`src/rtl/approx_cmp_error_monitor.sv`:
```
// Purpose : measures how often an approximate comparator's eq/gt/lt flags
//           disagree with the exact unsigned relation, over a WINDOW of samples.
// Latency : a sample accepted at edge k reaches the counters at edge k+1;
//           report_valid rises one edge after the last accept.
// Backpr. : in_ready is high only in RUN, never stalls before the window fills;
//           the report is held unchanged until report_ready is seen.
// Ports   : clk/rst (async, active-high); start/busy/done control;
//           in_valid/in_ready + a/b + apx_eq/gt/lt sample input;
//           report_valid/report_ready + six CNT_W statistics counters.
module approx_cmp_error_monitor #(
  parameter int WIDTH  = 8,
  parameter int WINDOW = 256,
  parameter int CNT_W  = 16
) (
  input  logic             clk,
  input  logic             rst,
  input  logic             start,
  output logic             busy,
  output logic             done,
  input  logic             in_valid,
  output logic             in_ready,
  input  logic [WIDTH-1:0] a,
  input  logic [WIDTH-1:0] b,
  input  logic             apx_eq,
  input  logic             apx_gt,
  input  logic             apx_lt,
  output logic             report_valid,
  input  logic             report_ready,
  output logic [CNT_W-1:0] sample_cnt,
  output logic [CNT_W-1:0] mis_cnt,
  output logic [CNT_W-1:0] eq_err_cnt,
  output logic [CNT_W-1:0] gt_err_cnt,
  output logic [CNT_W-1:0] lt_err_cnt,
  output logic [CNT_W-1:0] nores_cnt
);

  typedef enum logic [1:0] {
    S_IDLE,
    S_RUN,
    S_DRAIN,
    S_REPORT
  } state_t;

  // Accept count that marks the final sample of a window.
  localparam logic [CNT_W-1:0] LAST_ACC = CNT_W'(WINDOW - 1);

  state_t           state_q;
  logic             done_q;
  logic [CNT_W-1:0] acc_q;

  // One-deep stage: holds the already-classified error terms of the sample
  // captured on the previous edge, so the counters lag the accept by one edge.
  logic stg_vld_q;
  logic stg_eq_err_q, stg_gt_err_q, stg_lt_err_q, stg_nores_q;
  logic stg_eq_err_d, stg_gt_err_d, stg_lt_err_d, stg_nores_d;

  logic [CNT_W-1:0] sample_cnt_q, mis_cnt_q, eq_err_cnt_q;
  logic [CNT_W-1:0] gt_err_cnt_q, lt_err_cnt_q, nores_cnt_q;

  // Classification of the sample currently on the input port.
  always_comb begin
    stg_eq_err_d = apx_eq ^ (a == b);
    stg_gt_err_d = apx_gt ^ (a > b);
    stg_lt_err_d = apx_lt ^ (a < b);
    stg_nores_d  = ~(apx_eq | apx_gt | apx_lt);
  end

  always_ff @(posedge clk or posedge rst) begin
    if (rst) begin
      state_q      <= S_IDLE;
      done_q       <= 1'b0;
      acc_q        <= '0;
      stg_vld_q    <= 1'b0;
      stg_eq_err_q <= 1'b0;
      stg_gt_err_q <= 1'b0;
      stg_lt_err_q <= 1'b0;
      stg_nores_q  <= 1'b0;
      sample_cnt_q <= '0;
      mis_cnt_q    <= '0;
      eq_err_cnt_q <= '0;
      gt_err_cnt_q <= '0;
      lt_err_cnt_q <= '0;
      nores_cnt_q  <= '0;
    end else begin
      done_q    <= 1'b0;
      stg_vld_q <= 1'b0;

      // Retire the staged sample; stage is only ever valid in RUN or DRAIN.
      if (stg_vld_q) begin
        sample_cnt_q <= sample_cnt_q + CNT_W'(1);
        mis_cnt_q    <= mis_cnt_q + CNT_W'(stg_eq_err_q | stg_gt_err_q | stg_lt_err_q);
        eq_err_cnt_q <= eq_err_cnt_q + CNT_W'(stg_eq_err_q);
        gt_err_cnt_q <= gt_err_cnt_q + CNT_W'(stg_gt_err_q);
        lt_err_cnt_q <= lt_err_cnt_q + CNT_W'(stg_lt_err_q);
        nores_cnt_q  <= nores_cnt_q + CNT_W'(stg_nores_q);
      end

      case (state_q)
        S_IDLE: begin
          if (start) begin
            state_q      <= S_RUN;
            acc_q        <= '0;
            sample_cnt_q <= '0;
            mis_cnt_q    <= '0;
            eq_err_cnt_q <= '0;
            gt_err_cnt_q <= '0;
            lt_err_cnt_q <= '0;
            nores_cnt_q  <= '0;
          end
        end
        S_RUN: begin
          // in_ready is 1 throughout RUN, so in_valid alone is the handshake.
          if (in_valid) begin
            stg_vld_q    <= 1'b1;
            stg_eq_err_q <= stg_eq_err_d;
            stg_gt_err_q <= stg_gt_err_d;
            stg_lt_err_q <= stg_lt_err_d;
            stg_nores_q  <= stg_nores_d;
            acc_q        <= acc_q + CNT_W'(1);
            if (acc_q == LAST_ACC) begin
              state_q <= S_DRAIN;
            end
          end
        end
        S_DRAIN: begin
          state_q <= S_REPORT;
        end
        S_REPORT: begin
          if (report_ready) begin
            state_q <= S_IDLE;
            done_q  <= 1'b1;
          end
        end
        default: begin
          state_q <= S_IDLE;
        end
      endcase
    end
  end

  assign busy         = (state_q != S_IDLE);
  assign in_ready     = (state_q == S_RUN);
  assign report_valid = (state_q == S_REPORT);
  assign done         = done_q;
  assign sample_cnt   = sample_cnt_q;
  assign mis_cnt      = mis_cnt_q;
  assign eq_err_cnt   = eq_err_cnt_q;
  assign gt_err_cnt   = gt_err_cnt_q;
  assign lt_err_cnt   = lt_err_cnt_q;
  assign nores_cnt    = nores_cnt_q;

endmodule

```
`config.mk`:
```
export PLATFORM = ihp-sg13g2
export DESIGN_NAME = approx_cmp_error_monitor
export DESIGN_NICKNAME = d
export VERILOG_FILES = /design/src/rtl/approx_cmp_error_monitor.sv
export SDC_FILE = /design/constraint.sdc
export NUM_CORES = 1
export LEC_CHECK = 0
export BUFFER_PORTS_ARGS = -buffer_cell sg13g2_buf_1
export CAP_MARGIN = 20
export CORE_AREA = 17 17 156 159
export DETAILED_ROUTE_END_ITERATION = 12
export DIE_AREA = 0 0 173 176
export PLACE_DENSITY = 0.81
export SETUP_SLACK_MARGIN = 0.15
export SLEW_MARGIN = 0
export SYNTH_ARGS = -nofsm -noshare
export SYNTH_HDL_FRONTEND = slang
export SYNTH_SLANG_ARGS = --single-unit
```
`constraint.sdc`:
```
create_clock -name clk -period 3.4 [get_ports clk]
set_input_delay 0.51 -clock clk [delete_from_list [all_inputs] [get_ports clk]]
set_output_delay 0.51 -clock clk [all_outputs]
set_load 0.01 [all_outputs]
```
`ihp-sg13g2_excerpts/config.mk`:
```
# From ihp-sg13g2/config.mk (excerpt)
# The design's config.mk overrides what is set with ?=.
export DONT_USE_CELLS += \
sg13g2_lgcp_1 \
sg13g2_sighold \
sg13g2_slgcp_1 \
sg13g2_dfrbp_2
export CORE_MARGIN ?= 17.5
export PLACE_DENSITY ?= 0.65
export MIN_ROUTING_LAYER    ?= Metal2
export MAX_ROUTING_LAYER    ?= Metal5
```
`ihp-sg13g2_excerpts/tech.lef`:
```
# From ihp-sg13g2/lef/sg13g2_tech.lef (excerpt)
LAYER Metal1
  TYPE ROUTING ;
  DIRECTION HORIZONTAL ;
  PITCH 0.42 ;
  WIDTH 0.16 ;
END Metal1
LAYER Metal2
  TYPE ROUTING ;
  DIRECTION VERTICAL ;
  PITCH 0.48 ;
  WIDTH 0.20 ;
END Metal2
LAYER Metal3
  TYPE ROUTING ;
  DIRECTION HORIZONTAL ;
  PITCH 0.42 ;
  WIDTH 0.20 ;
END Metal3
LAYER Metal4
  TYPE ROUTING ;
  DIRECTION VERTICAL ;
  PITCH 0.48 ;
  WIDTH 0.20 ;
END Metal4
LAYER Metal5
  TYPE ROUTING ;
  DIRECTION HORIZONTAL ;
  PITCH 0.42 ;
  WIDTH 0.20 ;
END Metal5
# From ihp-sg13g2/lef/sg13g2_stdcell.lef (excerpt)
SITE CoreSite
  CLASS CORE ;
  SIZE 0.48 BY 3.78 ;
END CoreSite
```
`ihp-sg13g2_excerpts/setRC.tcl`:
```
# From ihp-sg13g2/setRC.tcl (excerpt)
# kohm/um and pF/um, for estimates until the routed wires are extracted.
set_layer_rc -layer Metal2 -resistance 2.53519E-03 -capacitance 1.69121E-04
set_layer_rc -layer Metal3 -resistance 1.54329E-03 -capacitance 1.82832E-04
set_layer_rc -layer Metal4 -resistance 6.31424E-04 -capacitance 1.66454E-04
set_layer_rc -layer Metal5 -resistance 6.84051E-04 -capacitance 8.57431E-05
set_wire_rc -signal -resistance 2.07259E-03 -capacitance 1.73072E-04
set_wire_rc -clock -resistance 2.48603E-03 -capacitance 1.44812E-04
```
`ihp-sg13g2_excerpts/cells.lib`:
```
/* Excerpt of the cell library that the flow read, with its values unchanged. Cells: for some kinds
   of gate, the type with the most total area after synthesis (run 1). It also covers part of the
   worst setup path after synthesis (run 1). Delay tables are given for some arcs of that path, cut
   to the rows and columns near its slews and loads. Of an arc's conditions, only those that set its
   delay on the path are kept. The other tables are samples, cut to their first index points.
   Everything else is left out. */
/* ihp-sg13g2/lib/sg13g2_stdcell_typ_1p20V_25C.lib */
library (sg13g2_stdcell_typ_1p20V_25C) {
  delay_model : table_lookup;
  capacitive_load_unit (1,pf);
  leakage_power_unit : "1pW";
  time_unit : "1ns";
  voltage_unit : "1V";
  nom_temperature : 25;
  nom_voltage : 1.2;
  operating_conditions (sg13g2_stdcell_typ_1p20V_25C) {
    process : 1;
    temperature : 25;
    voltage : 1.2;
  }
  lu_table_template (TIMING_DELAY_7x7ds1) {
    variable_1 : input_net_transition;
    variable_2 : total_output_net_capacitance;
  }
  power_lut_template (passive_POWER_7x1ds1) {
    variable_1 : input_transition_time;
  }
  cell (sg13g2_and3_1) {
    area : 12.7008;
    pin (X) {
      direction : "output";
      function : "(A*B*C)";
      timing () {
        related_pin : "C";
        timing_sense : positive_unate;
        timing_type : combinational;
        cell_rise (TIMING_DELAY_7x7ds1) {
          index_1 ("0.0186, 0.0966, 0.174");
          index_2 ("0.001, 0.0234, 0.039");
          values ( \
            "0.102966, 0.178324, 0.22243", \
            "0.132, 0.208011, 0.252019", \
            "0.152779, 0.230248, 0.274508" \
          );
        }
      }
    }
    pin (A) {
      direction : "input";
      capacitance : 0.00253572;
      rise_capacitance : 0.0025286;
      fall_capacitance : 0.00254283;
    }
    pin (B) {
      direction : "input";
      capacitance : 0.00251441;
      rise_capacitance : 0.00255653;
      fall_capacitance : 0.00247229;
    }
    pin (C) {
      direction : "input";
      capacitance : 0.00252248;
      rise_capacitance : 0.00257661;
      fall_capacitance : 0.00246835;
    }
  }
  cell (sg13g2_and4_1) {
    area : 14.5152;
    pin (X) {
      direction : "output";
      function : "(A*B*C*D)";
      timing () {
        related_pin : "B";
        timing_sense : positive_unate;
        timing_type : combinational;
        cell_rise (TIMING_DELAY_7x7ds1) {
          index_1 ("0.0186, 0.0966");
          index_2 ("0.001, 0.0234");
          values ( \
            "0.127583, 0.210797", \
            "0.157046, 0.240545" \
          );
        }
      }
    }
    pin (A) {
      direction : "input";
      capacitance : 0.00236977;
      rise_capacitance : 0.0023564;
      fall_capacitance : 0.00238314;
    }
    pin (B) {
      direction : "input";
      capacitance : 0.00249579;
      rise_capacitance : 0.00253026;
      fall_capacitance : 0.00246131;
    }
    pin (C) {
      direction : "input";
      capacitance : 0.00249119;
      rise_capacitance : 0.00253497;
      fall_capacitance : 0.00244741;
    }
    pin (D) {
      direction : "input";
      capacitance : 0.00249915;
      rise_capacitance : 0.00255237;
      fall_capacitance : 0.00244592;
    }
  }
  cell (sg13g2_buf_1) {
    area : 7.2576;
    cell_leakage_power : 110.317;
    pin (X) {
      direction : "output";
      function : "A";
    }
    pin (A) {
      direction : "input";
      capacitance : 0.00226339;
      rise_capacitance : 0.00229273;
      fall_capacitance : 0.00223405;
    }
  }
  cell (sg13g2_buf_2) {
    area : 9.072;
    pin (X) {
      direction : "output";
      function : "A";
      timing () {
        related_pin : "A";
        timing_sense : positive_unate;
        timing_type : combinational;
        cell_rise (TIMING_DELAY_7x7ds1) {
          index_1 ("0.0186, 0.0966, 0.174");
          index_2 ("0.001, 0.0468");
          values ( \
            "0.0560683, 0.126202", \
            "0.0935084, 0.164723", \
            "0.117733, 0.190429" \
          );
        }
      }
    }
    pin (A) {
      direction : "input";
      capacitance : 0.00261926;
      rise_capacitance : 0.002663;
      fall_capacitance : 0.00257552;
    }
  }
  cell (sg13g2_dfrbpq_1) {
    area : 48.9888;
    cell_leakage_power : 510.516;
    pin (Q) {
      direction : "output";
      function : "IQ";
      timing () {
        related_pin : "CLK";
        timing_sense : non_unate;
        timing_type : rising_edge;
        cell_rise (TIMING_DELAY_7x7ds1) {
          index_1 ("0.0186, 0.0966");
          index_2 ("0.001, 0.0234");
          values ( \
            "0.156312, 0.221556", \
            "0.193883, 0.259702" \
          );
        }
      }
    }
    pin (CLK) {
      direction : "input";
      capacitance : 0.00276968;
      rise_capacitance : 0.00296935;
      fall_capacitance : 0.00253673;
      internal_power () {
        rise_power (passive_POWER_7x1ds1) {
          index_1 ("0.0186, 0.0966");
          values ( \
            "0.0110468, 0.0106605" \
          );
        }
      }
    }
    pin (D) {
      direction : "input";
      capacitance : 0.00141962;
      rise_capacitance : 0.00140953;
      fall_capacitance : 0.00142972;
    }
    pin (RESET_B) {
      direction : "input";
      capacitance : 0.00508666;
      rise_capacitance : 0.00509659;
      fall_capacitance : 0.00507838;
    }
    ff (IQ,IQN) {
      clear : "RESET_B'";
      clocked_on : "CLK";
      next_state : "D";
    }
  }
  cell (sg13g2_nand2_1) {
    area : 7.2576;
    cell_leakage_power : 81.2456;
    pin (Y) {
      direction : "output";
      function : "!(A*B)";
    }
    pin (A) {
      direction : "input";
      capacitance : 0.00288593;
      rise_capacitance : 0.00292764;
      fall_capacitance : 0.00284422;
    }
    pin (B) {
      direction : "input";
      capacitance : 0.00297812;
      rise_capacitance : 0.00309603;
      fall_capacitance : 0.0028602;
    }
  }
  cell (sg13g2_nand4_1) {
    area : 10.8864;
    pin (Y) {
      direction : "output";
      function : "!(A*B*C*D)";
      timing () {
        related_pin : "D";
        timing_sense : negative_unate;
        timing_type : combinational;
        cell_fall (TIMING_DELAY_7x7ds1) {
          index_1 ("0.0186, 0.0966");
          index_2 ("0.001, 0.0234, 0.039");
          values ( \
            "0.0829563, 0.26089, 0.383439", \
            "0.108794, 0.289985, 0.412895" \
          );
        }
      }
    }
    pin (A) {
      direction : "input";
      capacitance : 0.00287103;
      rise_capacitance : 0.00290247;
      fall_capacitance : 0.00283958;
    }
    pin (B) {
      direction : "input";
      capacitance : 0.00301034;
      rise_capacitance : 0.00310698;
      fall_capacitance : 0.00291369;
    }
    pin (C) {
      direction : "input";
      capacitance : 0.00302907;
      rise_capacitance : 0.00313842;
      fall_capacitance : 0.00291972;
    }
    pin (D) {
      direction : "input";
      capacitance : 0.00299934;
      rise_capacitance : 0.00312127;
      fall_capacitance : 0.00287742;
    }
  }
  cell (sg13g2_nor2_1) {
    area : 7.2576;
    cell_leakage_power : 82.9235;
    pin (Y) {
      direction : "output";
      function : "!(A+B)";
    }
    pin (A) {
      direction : "input";
      capacitance : 0.00304068;
      rise_capacitance : 0.00301218;
      fall_capacitance : 0.00306918;
    }
    pin (B) {
      direction : "input";
      capacitance : 0.00291906;
      rise_capacitance : 0.00299277;
      fall_capacitance : 0.00284534;
    }
  }
  cell (sg13g2_nor3_2) {
    area : 16.3296;
    pin (Y) {
      direction : "output";
      function : "!(A+B+C)";
      timing () {
        related_pin : "B";
        timing_sense : negative_unate;
        timing_type : combinational;
        cell_rise (TIMING_DELAY_7x7ds1) {
          index_1 ("0.174, 0.3294");
          index_2 ("0.001, 0.0468, 0.078");
          values ( \
            "0.103805, 0.324675, 0.46273", \
            "0.121817, 0.374676, 0.516109" \
          );
        }
      }
    }
    pin (A) {
      direction : "input";
      capacitance : 0.00575969;
      rise_capacitance : 0.00569391;
      fall_capacitance : 0.00582547;
    }
    pin (B) {
      direction : "input";
      capacitance : 0.0057518;
      rise_capacitance : 0.00575015;
      fall_capacitance : 0.00575344;
    }
    pin (C) {
      direction : "input";
      capacitance : 0.00557185;
      rise_capacitance : 0.00574315;
      fall_capacitance : 0.00540054;
    }
  }
  cell (sg13g2_xor2_1) {
    area : 14.5152;
    cell_leakage_power : 184.817;
    pin (X) {
      direction : "output";
      function : "(A^B)";
      timing () {
        related_pin : "B";
        timing_sense : positive_unate;
        timing_type : combinational;
        when : "!A";
        cell_fall (TIMING_DELAY_7x7ds1) {
          index_1 ("0.0186, 0.0966, 0.174");
          index_2 ("0.001, 0.0234, 0.039");
          values ( \
            "0.0809645, 0.141876, 0.177067", \
            "0.112178, 0.174534, 0.210026", \
            "0.133433, 0.197358, 0.233275" \
          );
        }
      }
    }
    pin (A) {
      direction : "input";
      capacitance : 0.00574527;
      rise_capacitance : 0.00581365;
      fall_capacitance : 0.00567688;
    }
    pin (B) {
      direction : "input";
      capacitance : 0.00513561;
      rise_capacitance : 0.00521677;
      fall_capacitance : 0.00505445;
    }
  }
}
```
== Yosys cells after proc, flatten, opt, wreduce, memory -nomap -nowiden ==
Index checks and enable logic that the tools add are counted.
Storage, ports and cells
  bits in registers: 120
  bits of input ports: 24
  logic and storage cells: 76
Cells by class
  $add $sub $neg: 7
  magnitude comparators: 2
  eq/ne operators: 9
  muxes and demuxes: 30
  bitwise operators: 8
  reduce and logical (&&, ||, !) cells: 6
Operator list (number)
  two-way mux 16 bit: 20
  adder 16 x 1 -> 16 bit: 5
  adder 16 x 1 -> 16 bit, second input constant: 2
  case mux 16 bit (2 select lines): 1
  equality test 16 x 8 -> 1 bit, second input constant: 1
  equality test 8 bit: 1
  > comparator 8 bit: 1
  less-than comparator 8 bit: 1
  two-way mux 2 bit: 4
  case mux 2 bit (4 select lines): 1
  equality test 2 bit, second input constant: 2
  two-way mux 1 bit: 4
  inequality test 2 x 1 -> 1 bit, second input constant: 2
  inequality test 2 bit, second input constant: 2
  OR 1 bit: 4
  AND reduction 4 bit: 1
  nonzero test 2 bit: 2
  AND reduction 3 bit: 1
  bitwise XOR 1 bit: 3
  equality test 2 x 1 -> 1 bit, second input constant: 1
  zero test 2 bit: 1
  AND reduction 2 bit: 1
  inverter 1 bit: 1

== Longest topological paths before layout ==
Gate-level depths: netlist (run 1).
  word-level depth: 6
  gate-level depth with buffers: 10
  gate-level depth less buffers: 7

== Worst setup path after synthesis (run 1) ==
OpenSTA, ideal clock, no wires.
  kind: reg2reg
  start: reg stg_vld_q
  end: reg sample_cnt_q[15] (netlist: sample_cnt[15])
  library setup time: 0.120 ns
  arrival time: 1.377 ns
  data required time: 3.280 ns
  slack: 1.903 ns
  stages on the path, launching flop included: 11
  path through: dfrbpq_1 -> buf_8 -> and4_1 -> buf_8 -> nand4_1 -> nor3_2 -> and3_1 -> buf_2 -> nand4_1 -> xor2_1 -> nor2_2
Between the ends
  longest elaborated chain between the ends: 3
Ends and longest elaborated chain
  start, declared: RTL line 53  | logic stg_vld_q;
  start signal, assigned: RTL line 73  | stg_vld_q <= 1'b0;
  start signal, assigned: RTL line 86  | stg_vld_q <= 1'b0;
  start signal, assigned: RTL line 114  | stg_vld_q <= 1'b1;
  two-way mux 16 bit (*): RTL line 89  | if (stg_vld_q) begin
  two-way mux 16 bit: RTL line 100  | if (start) begin
  two-way mux 16 bit (*): RTL line 98  | case (state_q)
  end signal, assigned: RTL line 90  | sample_cnt_q <= sample_cnt_q + CNT_W'(1);
  end, declared: RTL line 57  | logic [CNT_W-1:0] sample_cnt_q, mis_cnt_q, eq_err_cnt_q;
Every way passes the cells marked *; elsewhere a longest branch is shown, timed or not.
A chain may end at the register's enable or synchronous reset.

== Final worst setup path (run 1) ==
  start: reg stg_vld_q
  end: reg lt_err_cnt_q[15] (netlist: lt_err_cnt[15])
Between the ends
  longest elaborated chain between the ends: 3
Ends and longest elaborated chain
  two-way mux 16 bit (*): RTL line 89
  two-way mux 16 bit: RTL line 100
  two-way mux 16 bit (*): RTL line 98
  end signal, assigned: RTL line 94  | lt_err_cnt_q <= lt_err_cnt_q + CNT_W'(stg_lt_err_q);
  end, declared: RTL line 58  | logic [CNT_W-1:0] gt_err_cnt_q, lt_err_cnt_q, nores_cnt_q;
Marks and branches as above.

== The excerpt's cells in the synthesized netlist (run 1) ==
Instances and area
  dfrbpq_1: number 120, total area 5878.7 um^2
  nor2_1: number 125, total area 907.2 um^2
  xor2_1: number 58, total area 841.9 um^2
  nand2_1: number 48, total area 348.4 um^2
  nand4_1: number 26, total area 283.0 um^2
  buf_1: number 24, total area 174.2 um^2
  and4_1: number 5, total area 72.6 um^2
  and3_1: number 4, total area 50.8 um^2
  nor3_2: number 2, total area 32.7 um^2
  buf_2: number 2, total area 18.1 um^2
  types not in the excerpt (19): number 190, total area 2013.9 um^2
  all cells: number 604, total area 10621.4 um^2

== Slew, load and delay along the worst setup path after synthesis (run 1) ==
OpenSTA, ideal clock, no wires.
Launch
  kind: reg2reg
  launch clock arrival: 0.0000 ns
Arcs
  dfrbpq_1: arc CLK->Q, edges rise->rise, slew at the input 0.0000 ns, fanout 1, output load 0.0087 pF, arc delay 0.1698 ns
  buf_8: arc A->X, edges rise->rise, slew at the input 0.0467 ns, fanout 7, output load 0.0183 pF, arc delay 0.0763 ns
  and4_1: arc B->X, edges rise->rise, slew at the input 0.0240 ns, fanout 1, output load 0.0087 pF, arc delay 0.1583 ns
  buf_8: arc A->X, edges rise->rise, slew at the input 0.0614 ns, fanout 4, output load 0.0144 pF, arc delay 0.0819 ns
  nand4_1: arc D->Y, edges rise->fall, slew at the input 0.0228 ns, fanout 4, output load 0.0167 pF, arc delay 0.2095 ns
  nor3_2: arc B->Y, edges fall->rise, slew at the input 0.2199 ns, fanout 3, output load 0.0108 pF, arc delay 0.1583 ns
  and3_1: arc C->X, edges rise->rise, slew at the input 0.1240 ns, fanout 1, output load 0.0027 pF, arc delay 0.1450 ns
  buf_2: arc A->X, edges rise->rise, slew at the input 0.0324 ns, fanout 4, output load 0.0144 pF, arc delay 0.0833 ns
  nand4_1: arc D->Y, edges rise->fall, slew at the input 0.0415 ns, fanout 1, output load 0.0050 pF, arc delay 0.1229 ns
  xor2_1: arc B->X, edges fall->fall, slew at the input 0.1046 ns, fanout 1, output load 0.0055 pF, arc delay 0.1268 ns
  nor2_2: arc B->Y, edges fall->rise, slew at the input 0.0664 ns, fanout 1, output load 0.0014 pF, arc delay 0.0450 ns
At the end point
  arrival time: 1.3772 ns
  data required time: 3.2797 ns
  slack: 1.9026 ns

==> results of run 1 <==
==> synthesized netlist by cell type <==
master,instances,share of area [%]
nor2_1,125,8.5
dfrbpq_1,120,55
xor2_1,58,7.9
xnor2_1,51,7.0
nand2_1,48,3.3
nand4_1,26,2.7
buf_1,24,1.6
inv_1,23,1.2
nand3_1,23,2.0
o21ai_1,16,1.4
and2_1,14,1.2
nand2b_1,13,1.1
a21oi_1,10,0.85
nor3_1,10,0.85
and4_1,5,0.68
or2_1,5,0.43
a21o_1,4,0.48
and3_1,4,0.48
nor2b_1,4,0.34
a221oi_1,3,0.41
nand3b_1,3,0.36
nor4_1,3,0.31
a22oi_1,2,0.20
buf_2,2,0.17
buf_8,2,0.44
nor3_2,2,0.31
or4_1,2,0.27
nor2_2,1,0.10
or3_1,1,0.12
==> layout make-up <==
| type | count | area (µm²) | share of cell area [%] |
|---|---|---|---|
| flip-flops and latches | 120 | 5880 | 44.8 |
| multi-input cells | 433 | 4380 | 33.4 |
| clock buffers | 49 | 1500 | 11.5 |
| repair buffers | 164 | 1190 | 9.07 |
| inverters | 23 | 125 | 0.954 |
| clock inverters | 8 | 43.5 | 0.332 |
==> how the worst max path moves through the flow <==
stage | start | to | slack (ns)
final | stg_vld_q$_DFF_PP0_ | lt_err_cnt[15]$_DFF_PP0_ | 1.67
after detailed placement | start | nores_cnt[13]$_DFF_PP0_ | 1.63
after floorplan | rst | acc_q[0]$_DFFE_PP0P_ | 0.63
after global routing | stg_vld_q$_DFF_PP0_ | lt_err_cnt[15]$_DFF_PP0_ | 1.48
after CTS | stg_vld_q$_DFF_PP0_ | lt_err_cnt[15]$_DFF_PP0_ | 1.67
after global placement | start | eq_err_cnt[4]$_DFF_PP0_ | 1.73
==> power breakdown <==
| group | total [mW] | internal, mW | switching, mW |
|---|---|---|---|
| clock network | 1.94 | 1.40 | 0.543 |
| logic | 0.588 | 0.265 | 0.323 |
| registers | 2.55 | 2.34 | 0.217 |
| total | 5.08 | 4.00 | 1.08 |
==> worst register-to-register path, stage delays in order (launching register included) <==
cell and delay (ns):
dfrbpq_1 0.21, buf_1 0.17, and4_1 0.22, nand4_1 0.22
or2_1 0.19, nor3_1 0.23, nand3_1 0.17, xor2_1 0.13
nor2_1 0.06
==> logic make-up (layout without fill, tap and decap cells) <==
group                  after synthesis  count (layout)  share of synthesized area, %
AND/OR/NAND/NOR                    289             289                          23.0
flip-flops                         120             120                          55.3
XOR/XNOR                           109             109                          14.9
buffers and inverters               51             244                          3.43
AO/OA/AOI/OAI                       35              35                          3.31
==> metal layers <==
layer / wire (µm) / track usage, % / up-vias
Metal4: 393 / 0 / 2
Metal1: - / - / 2453
Metal5: 9 / 0 / -
Metal3: 7420 / 12.0 / 61
Metal2: 11400 / 25.0 / 2112
==> registers in the layout (all words and copies together), names as in the netlist <==
register,flops
stg_eq_err_q,1
nores_cnt,16
stg_vld_q,1
stg_lt_err_q,1
done,1
gt_err_cnt,16
lt_err_cnt,16
stg_nores_q,1
eq_err_cnt,16
mis_cnt,16
acc_q,16
sample_cnt,16
state_q,2
stg_gt_err_q,1
==> stage by stage <==
step | power (mW) | utilization (%) | cell area, µm²
after global routing | 5.28 | 67.6 | 13100
after detailed placement | 3.15 | 59.6 | 11600
after floorplan | 2.88 | - | 10600
after CTS | 5.11 | 67.6 | 13100
final | 5.08 | 67.6 | 13100
after global placement | 3.12 | 59.6 | 11600
==> results by group, run 1 <==
Clocking
  – Worst-path clk slew: 0.02 ns
  – Num CTS Buffers: 49
  – Root Driver: buf_8
  – Post-CTS Resized: 0
  – # hold bufs at CTS: 0
  – CTS H-Tree Depth: 5
  – Worst-Skew Late Latency: 0.36 ns
  – CTS Buffer Depth: 3
  – CTS tree: done
  – Postcts setup bufs: 0
  – Num Clock Sinks: 120

Setup path
  – Worst setup SP type: flip-flop
  – CP arrival: around 2.0 ns
  – Crit path buffers/inverters: 1
  – Worst setup EP type: flip-flop
  – Worst path slowest cell: nor3_1
  – Setup Crit Path Kind: reg -> reg
  – Critical Path RT: 3.63 ns
  – Worst Path Max Fanout: 8
  – RR Startpoint: stg_vld_q$_DFF_PP0_
  – CP cell instances: buf_1 -> and4_1 -> nand4_1 -> or2_1 -> nor3_1 -> nand3_1 -> xor2_1 -> nor2_1
  – FF-to-FF End: lt_err_cnt[15]$_DFF_PP0_
  – Worst path top cell family by delay: simple AND/OR/NAND/NOR gates
  – Worst reg2reg path depth: 8
  – CP Depth: 8
  – R2R Setup Slk: ~1.7 ns
  – CP max stage delay: 0.23 ns

Yosys
  – Syn avg cell area: 17.6 µm²
  – Yosys Warn Count: 1
  – Unique masters post-synth: 29
  – Seq cells post-synth: 120
  – Mapped Area: 10600 µm²
  – Mapped Cells: 604
  – Register area share after synthesis: 55.3%
  – Post-synth net total: around 630

Route
  – DR DRC count: 0
  – DR WL/cell: about 24 µm
  – Vias per inst: 5.81
  – Detailed Routing Iterations Pass 1: 4
  – DR vias: ~4600
  – Final ANT Viol Nets: 0
  – Post-Route WL: about 19000 µm
  – Iter 0 DRT Violations: 266

STA
  – Clock Skews: 0.00945 ns
  – Period minus WS final: around 1.7 ns
  – Worst setup margin: 1.67 ns
  – Worst-Margin Slew: between 0.3 and 0.4 ns
  – Fmax: 579 MHz
  – Hold Slack: 0.310 ns
  – Slew Limit Headroom: 87.7%
  – RSZ-0062 raised after global routing: no
  – TNS Setup: 0 ns
  – Final count of negative-setup-slack endpoints: 0
  – Max-fanout violation count: 1
  – Max-slew violation count: 0
  – Crit share post-route: 50.8%
  – Final hold viol count: 0

Power and ir drop
  – Static leakage: 491 nW
  – Pwr dens: just under 400 nW/µm²
  – Maximum VDD drop: 5.12 mV

Min path
  – Hold Path Sink: stg_eq_err_q$_DFFE_PP0P_
  – Worst hold stages: 2
  – Hold_sp: stg_eq_err_q$_DFFE_PP0P_
  – Type of the worst min-delay path: reg -> reg

GRT
  – First-pass GRT wire length: 31700 µm
  – Initial antenna violation count: 0
  – Total gr overflow: 0
  – Pin count of the biggest net entering global routing: 17
  – Vias in the first global route: 4833
  – Total Routing Usage GR: about 9%

Final layout
  – Layout net count: 815
  – Post-Layout Cell Count: 797
  – Fraction of layout cells with a size suffix above 1: 6.52%
  – N_diodes: 0
  – Commonest non-fill, non-tap cells in the layout: buf_1, nor2_1, dfrbpq_1
  – Synth-to-Final Area Change: 23.5%
  – Commonest non-fill, non-tap cell in the layout: buf_1
  – Fill cells: 882

Die
  – Initial Utilization: 54.7%
  – Die height: 176 µm
  – Die width: 173 µm
  – # IOs: 124
  – Die ar.: 30400 µm²
  – Row count: 37
  – Core footprint: 19400 µm²
  – TAP cells: 0

Place
  – Setup WS pre-CTS: 1.63 ns
  – GPL Wtd Cong: 0.554
  – Placed insts: 740
  – Post-detail-place hpwl: 14500 µm
  – Port bufs: 123

Job
  – Max-Cap Viols: 0

Status
  – Failing checks: fanout limit
  – Outcome: finished with violations
No activity file was read; power rests on OpenSTA's default activity.
==> run 2: changes to the inputs <==
==> constraint.sdc (replaced) <==
create_clock -name clk -period 1.6 [get_ports clk]
set_input_delay 0.24 -clock clk [delete_from_list [all_inputs] [get_ports clk]]
set_output_delay 0.24 -clock clk [all_outputs]
set_load 0.01 [all_outputs]
==> results by group, run 2 (synthesis results as in run 1) <==
Status
  – Outcome: finished with violations
  – Failing checks: fanout limit

Route
  – DR DRC count: 0 (unchanged)
  – Post-Route WL: 20300 µm (+5.5%)
  – Vias per inst: 5.80 (about the same)
  – Wire length on Metal4: 430 µm (+9.4%)
  – DR WL/cell: 24.5 µm (+1.4%)
  – Iter 0 DRT Violations: 310 (+17%)
  – Final ANT Viol Nets: 0 (unchanged)
  – DR vias: 4810 (+3.9%)
  – Detailed Routing Iterations Pass 1: 4 (unchanged)
  – Metal2 WL: 12100 µm (+6.0%)
  – Metal3 wire len: 7750 µm (+4.5%)

Final layout
  – Synth-to-Final Area Change: 26.8%
  – Layout net count: 847 (+3.9%)
  – Commonest non-fill, non-tap cells in the layout: buf_1, nor2_1, dfrbpq_1
  – Design Area, Final: 13500 µm² (+2.6%)
  – Fraction of layout cells with a size suffix above 1: 8.93% (+2.4 points)
  – Commonest non-fill, non-tap cell in the layout: buf_1
  – N_diodes: 0 (unchanged)
  – Final core utilization: 69.4% (+1.8 points)

STA
  – Period minus WS final: 1.42 ns (-0.304 ns)
  – Slew Limit Headroom: 90.0% (+2.3 points)
  – Final count of negative-setup-slack endpoints: 0 (unchanged)
  – Max-slew violation count: 0 (unchanged)
  – TNS Setup: 0 ns (unchanged)
  – Fmax: 702 MHz (+21%)
  – Crit share post-route: 89.0% (+38 points)
  – Final hold viol count: 0 (unchanged)
  – Worst-Margin Slew: 0.252 ns (-0.0575 ns)
  – RSZ-0062 raised after global routing: yes
  – Worst setup margin: 0.176 ns (-1.50 ns)
  – Clock Skews: 0.0124 ns (+0.00294 ns)
  – Max-fanout violation count: 1 (unchanged)

Setup path
  – Setup Crit Path Kind: reg -> reg
  – Worst setup EP type: flip-flop
  – CP max stage delay: 0.26 ns (+0.03 ns)
  – Worst path slowest cell: and4_2
  – Worst Path Max Fanout: 7 (-1)
  – Worst setup SP type: flip-flop
  – CP arrival: 1.67 ns (-0.29 ns)
  – Critical Path RT: 1.85 ns (-1.78 ns)
  – CP cell instances: buf_8 -> buf_8 -> nand4_1 -> nor3_2 -> and4_2 -> nand4_1 -> xor2_1 -> nor2_1

Place
  – Post-detail-place hpwl: 15100 µm (+4.3%)
  – GPL Wtd Cong: 0.558 (+0.65%)
  – Area after DPL: 11700 µm² (+1.3%)
  – Setup WS pre-CTS: 0.0833 ns (-1.55 ns)
  – Port bufs: 123 (unchanged)

Die
  – Die width: 173 µm (unchanged)
  – Core footprint: 19400 µm² (unchanged)
  – # IOs: 124 (unchanged)
  – Die ar.: 30400 µm² (unchanged)
  – Die height: 176 µm (unchanged)
  – Initial Utilization: 54.7% (unchanged)
  – TAP cells: 0 (unchanged)
  – Row count: 37 (unchanged)

GRT
  – Initial antenna violation count: 0 (unchanged)
  – Vias in the first global route: 4759 (-1.5%)
  – Pin count of the biggest net entering global routing: 17 (unchanged)
  – Total Routing Usage GR: 8.88% (+0.071 points)
  – Total gr overflow: 0 (unchanged)
  – First-pass GRT wire length: 31300 µm (-0.98%)

Clocking
  – Worst-path clk slew: 0.02 ns (about the same)
  – Worst-Skew Late Latency: 0.37 ns (about the same)
  – Root Driver: buf_8
  – Num Clock Sinks: 120 (unchanged)
  – CTS Buffer Depth: 3 (unchanged)
  – CTS H-Tree Depth: 5 (unchanged)
  – CTS tree: done
  – Num CTS Buffers: 49 (unchanged)

Power and ir drop
  – Maximum VDD drop: 11.1 mV (+120%)
  – Static leakage: 469 nW (-4.4%)
  – Total power: 10.8 mW (+110%)
  – Pwr dens: 804 nW/µm² (+110%)

Min path
  – Type of the worst min-delay path: in -> reg

Job
  – Max-Cap Viols: 0 (unchanged)
run 2: changes by cell type in the layout (fill, tap and decap cells not counted), moves of 3 or more:
cell,change
buf_1,+23
buf_2,+5
and4_1,-4
and4_2,+4
nor3_1,-4
nor3_2,+4
buf_8,+3
run 2: repair_timing:
| action | 4_1_cts | 5_1_grt |
|---|---|---|
| pin swaps | 2 | 17 |
| resized for setup | 5 | 14 |
| hold buffers | 0 | 0 |
| endpoints found under the setup margin | 13 | 60 |
| setup buffers | 1 | 13 |
run 2: final timing paths:
| check | start | end | slack, ns | depth (start not counted) |
|---|---|---|---|---|
| max in group asynchronous | rst | sample_cnt[12]$_DFF_PP0_ | 0.96 | 4 |
| worst min-delay path | report_ready | done$_DFF_PP0_ | 0.04 | 2 |
| worst max-delay path | stg_vld_q$_DFF_PP0_ | mis_cnt[14]$_DFF_PP0_ | 0.18 | 8 |
| worst min register to register | acc_q[7]$_DFFE_PP0P_ | acc_q[7]$_DFFE_PP0P_ | 0.30 | 2 |
| min in group asynchronous | rst | nores_cnt[13]$_DFF_PP0_ | 0.23 | 3 |
| worst max register to register | stg_vld_q$_DFF_PP0_ | mis_cnt[14]$_DFF_PP0_ | 0.18 | 8 |
run 2: layout make-up:
type / instances / area [µm²]
clock buffer: 49 / 1500
fill: 885 / 5930
sequential: 120 / 5880
multi-input combinational: 433 / 4420
timing repair buffer: 196 / 1490
inverter: 23 / 131
clock inverter: 8 / 43.5
run 2: where the power goes:
| group | total (mW) | internal [mW] | switching (mW) |
|---|---|---|---|
| logic | 1.30 | 0.583 | 0.717 |
| clock network | 4.11 | 2.97 | 1.14 |
| registers | 5.41 | 4.97 | 0.447 |
| total | 10.8 | 8.52 | 2.30 |
run 2: routing by layer:
metal	part of all wire [%]	GRT usage [%]
Metal2	60	25.0
Metal3	38	12.0
Metal4	2.1	0.286
Metal5	0.044	0
run 2: critical path: cells and delay by family (launching register included):
family | cells | cell delay, ns
flops | 1 | 0.23
buf+inv | 2 | 0.16
simple gates | 5 | 0.78
xor+xnor | 1 | 0.14
run 2: through the flow:
stage / std cells / hold slack (ns)
floorplan: 604 / 0.281
CTS: 816 / 0.0305
finish: 829 / 0.0443
detailed placement: 758 / 0.303
global placement: 757 / 0.299
global route: 829 / 0.0218
==> run 3: changes to the inputs <==
--- a/config.mk
+++ b/config.mk
@@ -7,10 +7,10 @@
 export LEC_CHECK = 0
 export BUFFER_PORTS_ARGS = -buffer_cell sg13g2_buf_1
 export CAP_MARGIN = 20
-export CORE_AREA = 17 17 156 159
+export CORE_AREA = 17 17 178 181
 export DETAILED_ROUTE_END_ITERATION = 12
-export DIE_AREA = 0 0 173 176
-export PLACE_DENSITY = 0.81
+export DIE_AREA = 0 0 195 198
+export PLACE_DENSITY = 0.62
 export SETUP_SLACK_MARGIN = 0.15
 export SLEW_MARGIN = 0
 export SYNTH_ARGS = -nofsm -noshare
==> results by group, run 3 (synthesis results as in run 1) <==
Status
  – Outcome: finished with violations
  – Failing checks: fanout limit

STA
  – TNS Setup: 0 ns (unchanged)
  – Clock Skews: 0.00657 ns (-0.00581 ns)
  – Final hold viol count: 0 (unchanged)
  – Crit share post-route: 86.2% (-2.8 points)
  – Final count of negative-setup-slack endpoints: 0 (unchanged)
  – Worst setup margin: 0.220 ns (+0.0445 ns)
  – Period minus WS final: 1.38 ns (-0.0445 ns)
  – Max-fanout violation count: 1 (unchanged)
  – Max-slew violation count: 0 (unchanged)
  – Fmax: 725 MHz (+3.2%)
  – Slew Limit Headroom: 90.6% (+0.67 points)
  – RSZ-0062 raised after global routing: yes
  – Worst-Margin Slew: 0.235 ns (-0.0168 ns)

Setup path
  – Setup Crit Path Kind: reg -> reg
  – Worst reg2reg path depth: 9 (+1)
  – FF-to-FF End: gt_err_cnt[8]$_DFF_PP0_
  – RR Startpoint: stg_gt_err_q$_DFFE_PP0P_
  – Worst Path Max Fanout: 4 (-3)
  – Worst setup SP type: flip-flop
  – Critical Path RT: 1.85 ns (about the same)
  – Worst setup EP type: flip-flop
  – CP arrival: 1.62 ns (-0.05 ns)
  – R2R Setup Slk: 0.22 ns (+0.04 ns)

Die
  – # IOs: 124 (unchanged)
  – Row count: 42 (+14%)
  – TAP cells: 0 (unchanged)
  – Initial Utilization: 41.7% (-13 points)
  – Die height: 198 µm (+13%)
  – Die width: 195 µm (+13%)
  – Die ar.: 38600 µm² (+27%)
  – Core footprint: 25500 µm² (+31%)

Place
  – GPL Wtd Cong: 0.560 (+0.48%)
  – Port bufs: 123 (unchanged)
  – Post-detail-place hpwl: 14800 µm (-2.0%)
  – Placed insts: 758 (unchanged)
  – Setup WS pre-CTS: 0.0551 ns (-0.0282 ns)
  – Area after DPL: 11800 µm² (+0.23%)

Clocking
  – Num Clock Sinks: 120 (unchanged)
  – CTS Buffer Depth: 3 (unchanged)
  – Worst-path clk slew: 0.03 ns (about the same)
  – # hold bufs at CTS: 0 (unchanged)
  – Root Driver: buf_8
  – Num CTS Buffers: 49 (unchanged)
  – CTS tree: done
  – CTS H-Tree Depth: 5 (unchanged)
  – Worst-Skew Late Latency: 0.37 ns (about the same)

Route
  – Detailed Routing Iterations Pass 1: 4 (unchanged)
  – Vias per inst: 5.53 (-4.7%)
  – DR WL/cell: 23.5 µm (-4.2%)
  – Final ANT Viol Nets: 0 (unchanged)
  – DR DRC count: 0 (unchanged)
  – DR vias: 4630 (-3.7%)
  – Post-Route WL: 19600 µm (-3.3%)
  – Iter 0 DRT Violations: 206 (-34%)

Min path
  – Type of the worst min-delay path: in -> reg
  – Hold_sp: report_ready
  – Hold Path Sink: done$_DFF_PP0_
  – Worst hold stages: 2 (unchanged)

Power and ir drop
  – Maximum VDD drop: 11.7 mV (+4.9%)
  – Pwr dens: 799 nW/µm² (-0.63%)
  – Static leakage: 823 nW (+75%)

Final layout
  – Fill cells: 1445 (+63%)
  – Fraction of layout cells with a size suffix above 1: 9.68% (+0.75 points)
  – Synth-to-Final Area Change: 27.6%
  – N_diodes: 0 (unchanged)
  – Commonest non-fill, non-tap cells in the layout: buf_1, nor2_1, dfrbpq_1
  – Layout net count: 855 (+0.94%)
  – Post-Layout Cell Count: 837 (+0.97%)
  – Design Area, Final: 13600 µm² (+0.65%)
  – Commonest non-fill, non-tap cell in the layout: buf_1

GRT
  – Vias in the first global route: 4858 (+2.1%)
  – Pin count of the biggest net entering global routing: 17 (unchanged)
  – Total Routing Usage GR: 6.97% (-1.9 points)
  – First-pass GRT wire length: 31400 µm (+0.14%)
  – Total gr overflow: 0 (unchanged)
  – Initial antenna violation count: 0 (unchanged)

Job
  – Max-Cap Viols: 0 (unchanged)
[run 3: what timing repair did]
item	in CTS	in global routing
setup endpoints to repair	15	26
resized for setup	4	14
pin swaps	2	15
setup buffers	1	21
[run 3: worst max path at each step]
| stage | startpoint | to | cells past startpoint |
|---|---|---|---|
| after floorplan | stg_vld_q$_DFF_PP0_ | sample_cnt[15]$_DFF_PP0_ | 10 |
| after global placement | stg_vld_q$_DFF_PP0_ | sample_cnt[15]$_DFF_PP0_ | 8 |
| after detailed placement | stg_vld_q$_DFF_PP0_ | sample_cnt[15]$_DFF_PP0_ | 8 |
| after CTS | stg_vld_q$_DFF_PP0_ | gt_err_cnt[8]$_DFF_PP0_ | 8 |
| after global routing | stg_vld_q$_DFF_PP0_ | gt_err_cnt[8]$_DFF_PP0_ | 9 |
| final | stg_gt_err_q$_DFFE_PP0P_ | gt_err_cnt[8]$_DFF_PP0_ | 9 |
[run 3: power by group]
| group | switching, mW | internal (mW) | total [mW] |
|---|---|---|---|
| Combinational | 0.695 | 0.581 | 1.28 |
| Sequential | 0.446 | 4.97 | 5.41 |
| Clock | 1.16 | 2.97 | 4.13 |
[run 3: critical path: stages (launching register included)]
cell and delay [ns]:
dfrbpq_1 0.21, nand3_1 0.15, nor2_2 0.13, nand4_1 0.11
buf_2 0.12, buf_1 0.09, nor3_1 0.16, nand2_1 0.12
xor2_1 0.12, nor2_1 0.05
[run 3: final cells by class]
cell class	count	area (µm²)	area share, %
Clock buffer	49	1500	11.1
Clock inverter	8	43.5	0.321
Multi-Input combinational cell	433	4440	32.8
Sequential cell	120	5880	43.4
Inverter	23	131	0.964
Timing Repair Buffer	204	1550	11.5
[run 3: metal layers]
metal	global-route usage, %	wire length, µm
Metal2	18.0	11100
Metal3	10.8	8430
Metal4	0	110
Metal5	0	0
[run 3: stage by stage]
step | hold slack, ns | utilization [%] | power [mW]
global route | 0.0233 | 53.3 | 11.3
detailed placement | 0.309 | 46.2 | 6.72
finish | 0.0511 | 53.3 | 10.8
CTS | 0.0331 | 52.4 | 10.9
floorplan | 0.281 | - | 6.10
global placement | 0.299 | 46.2 | 6.67
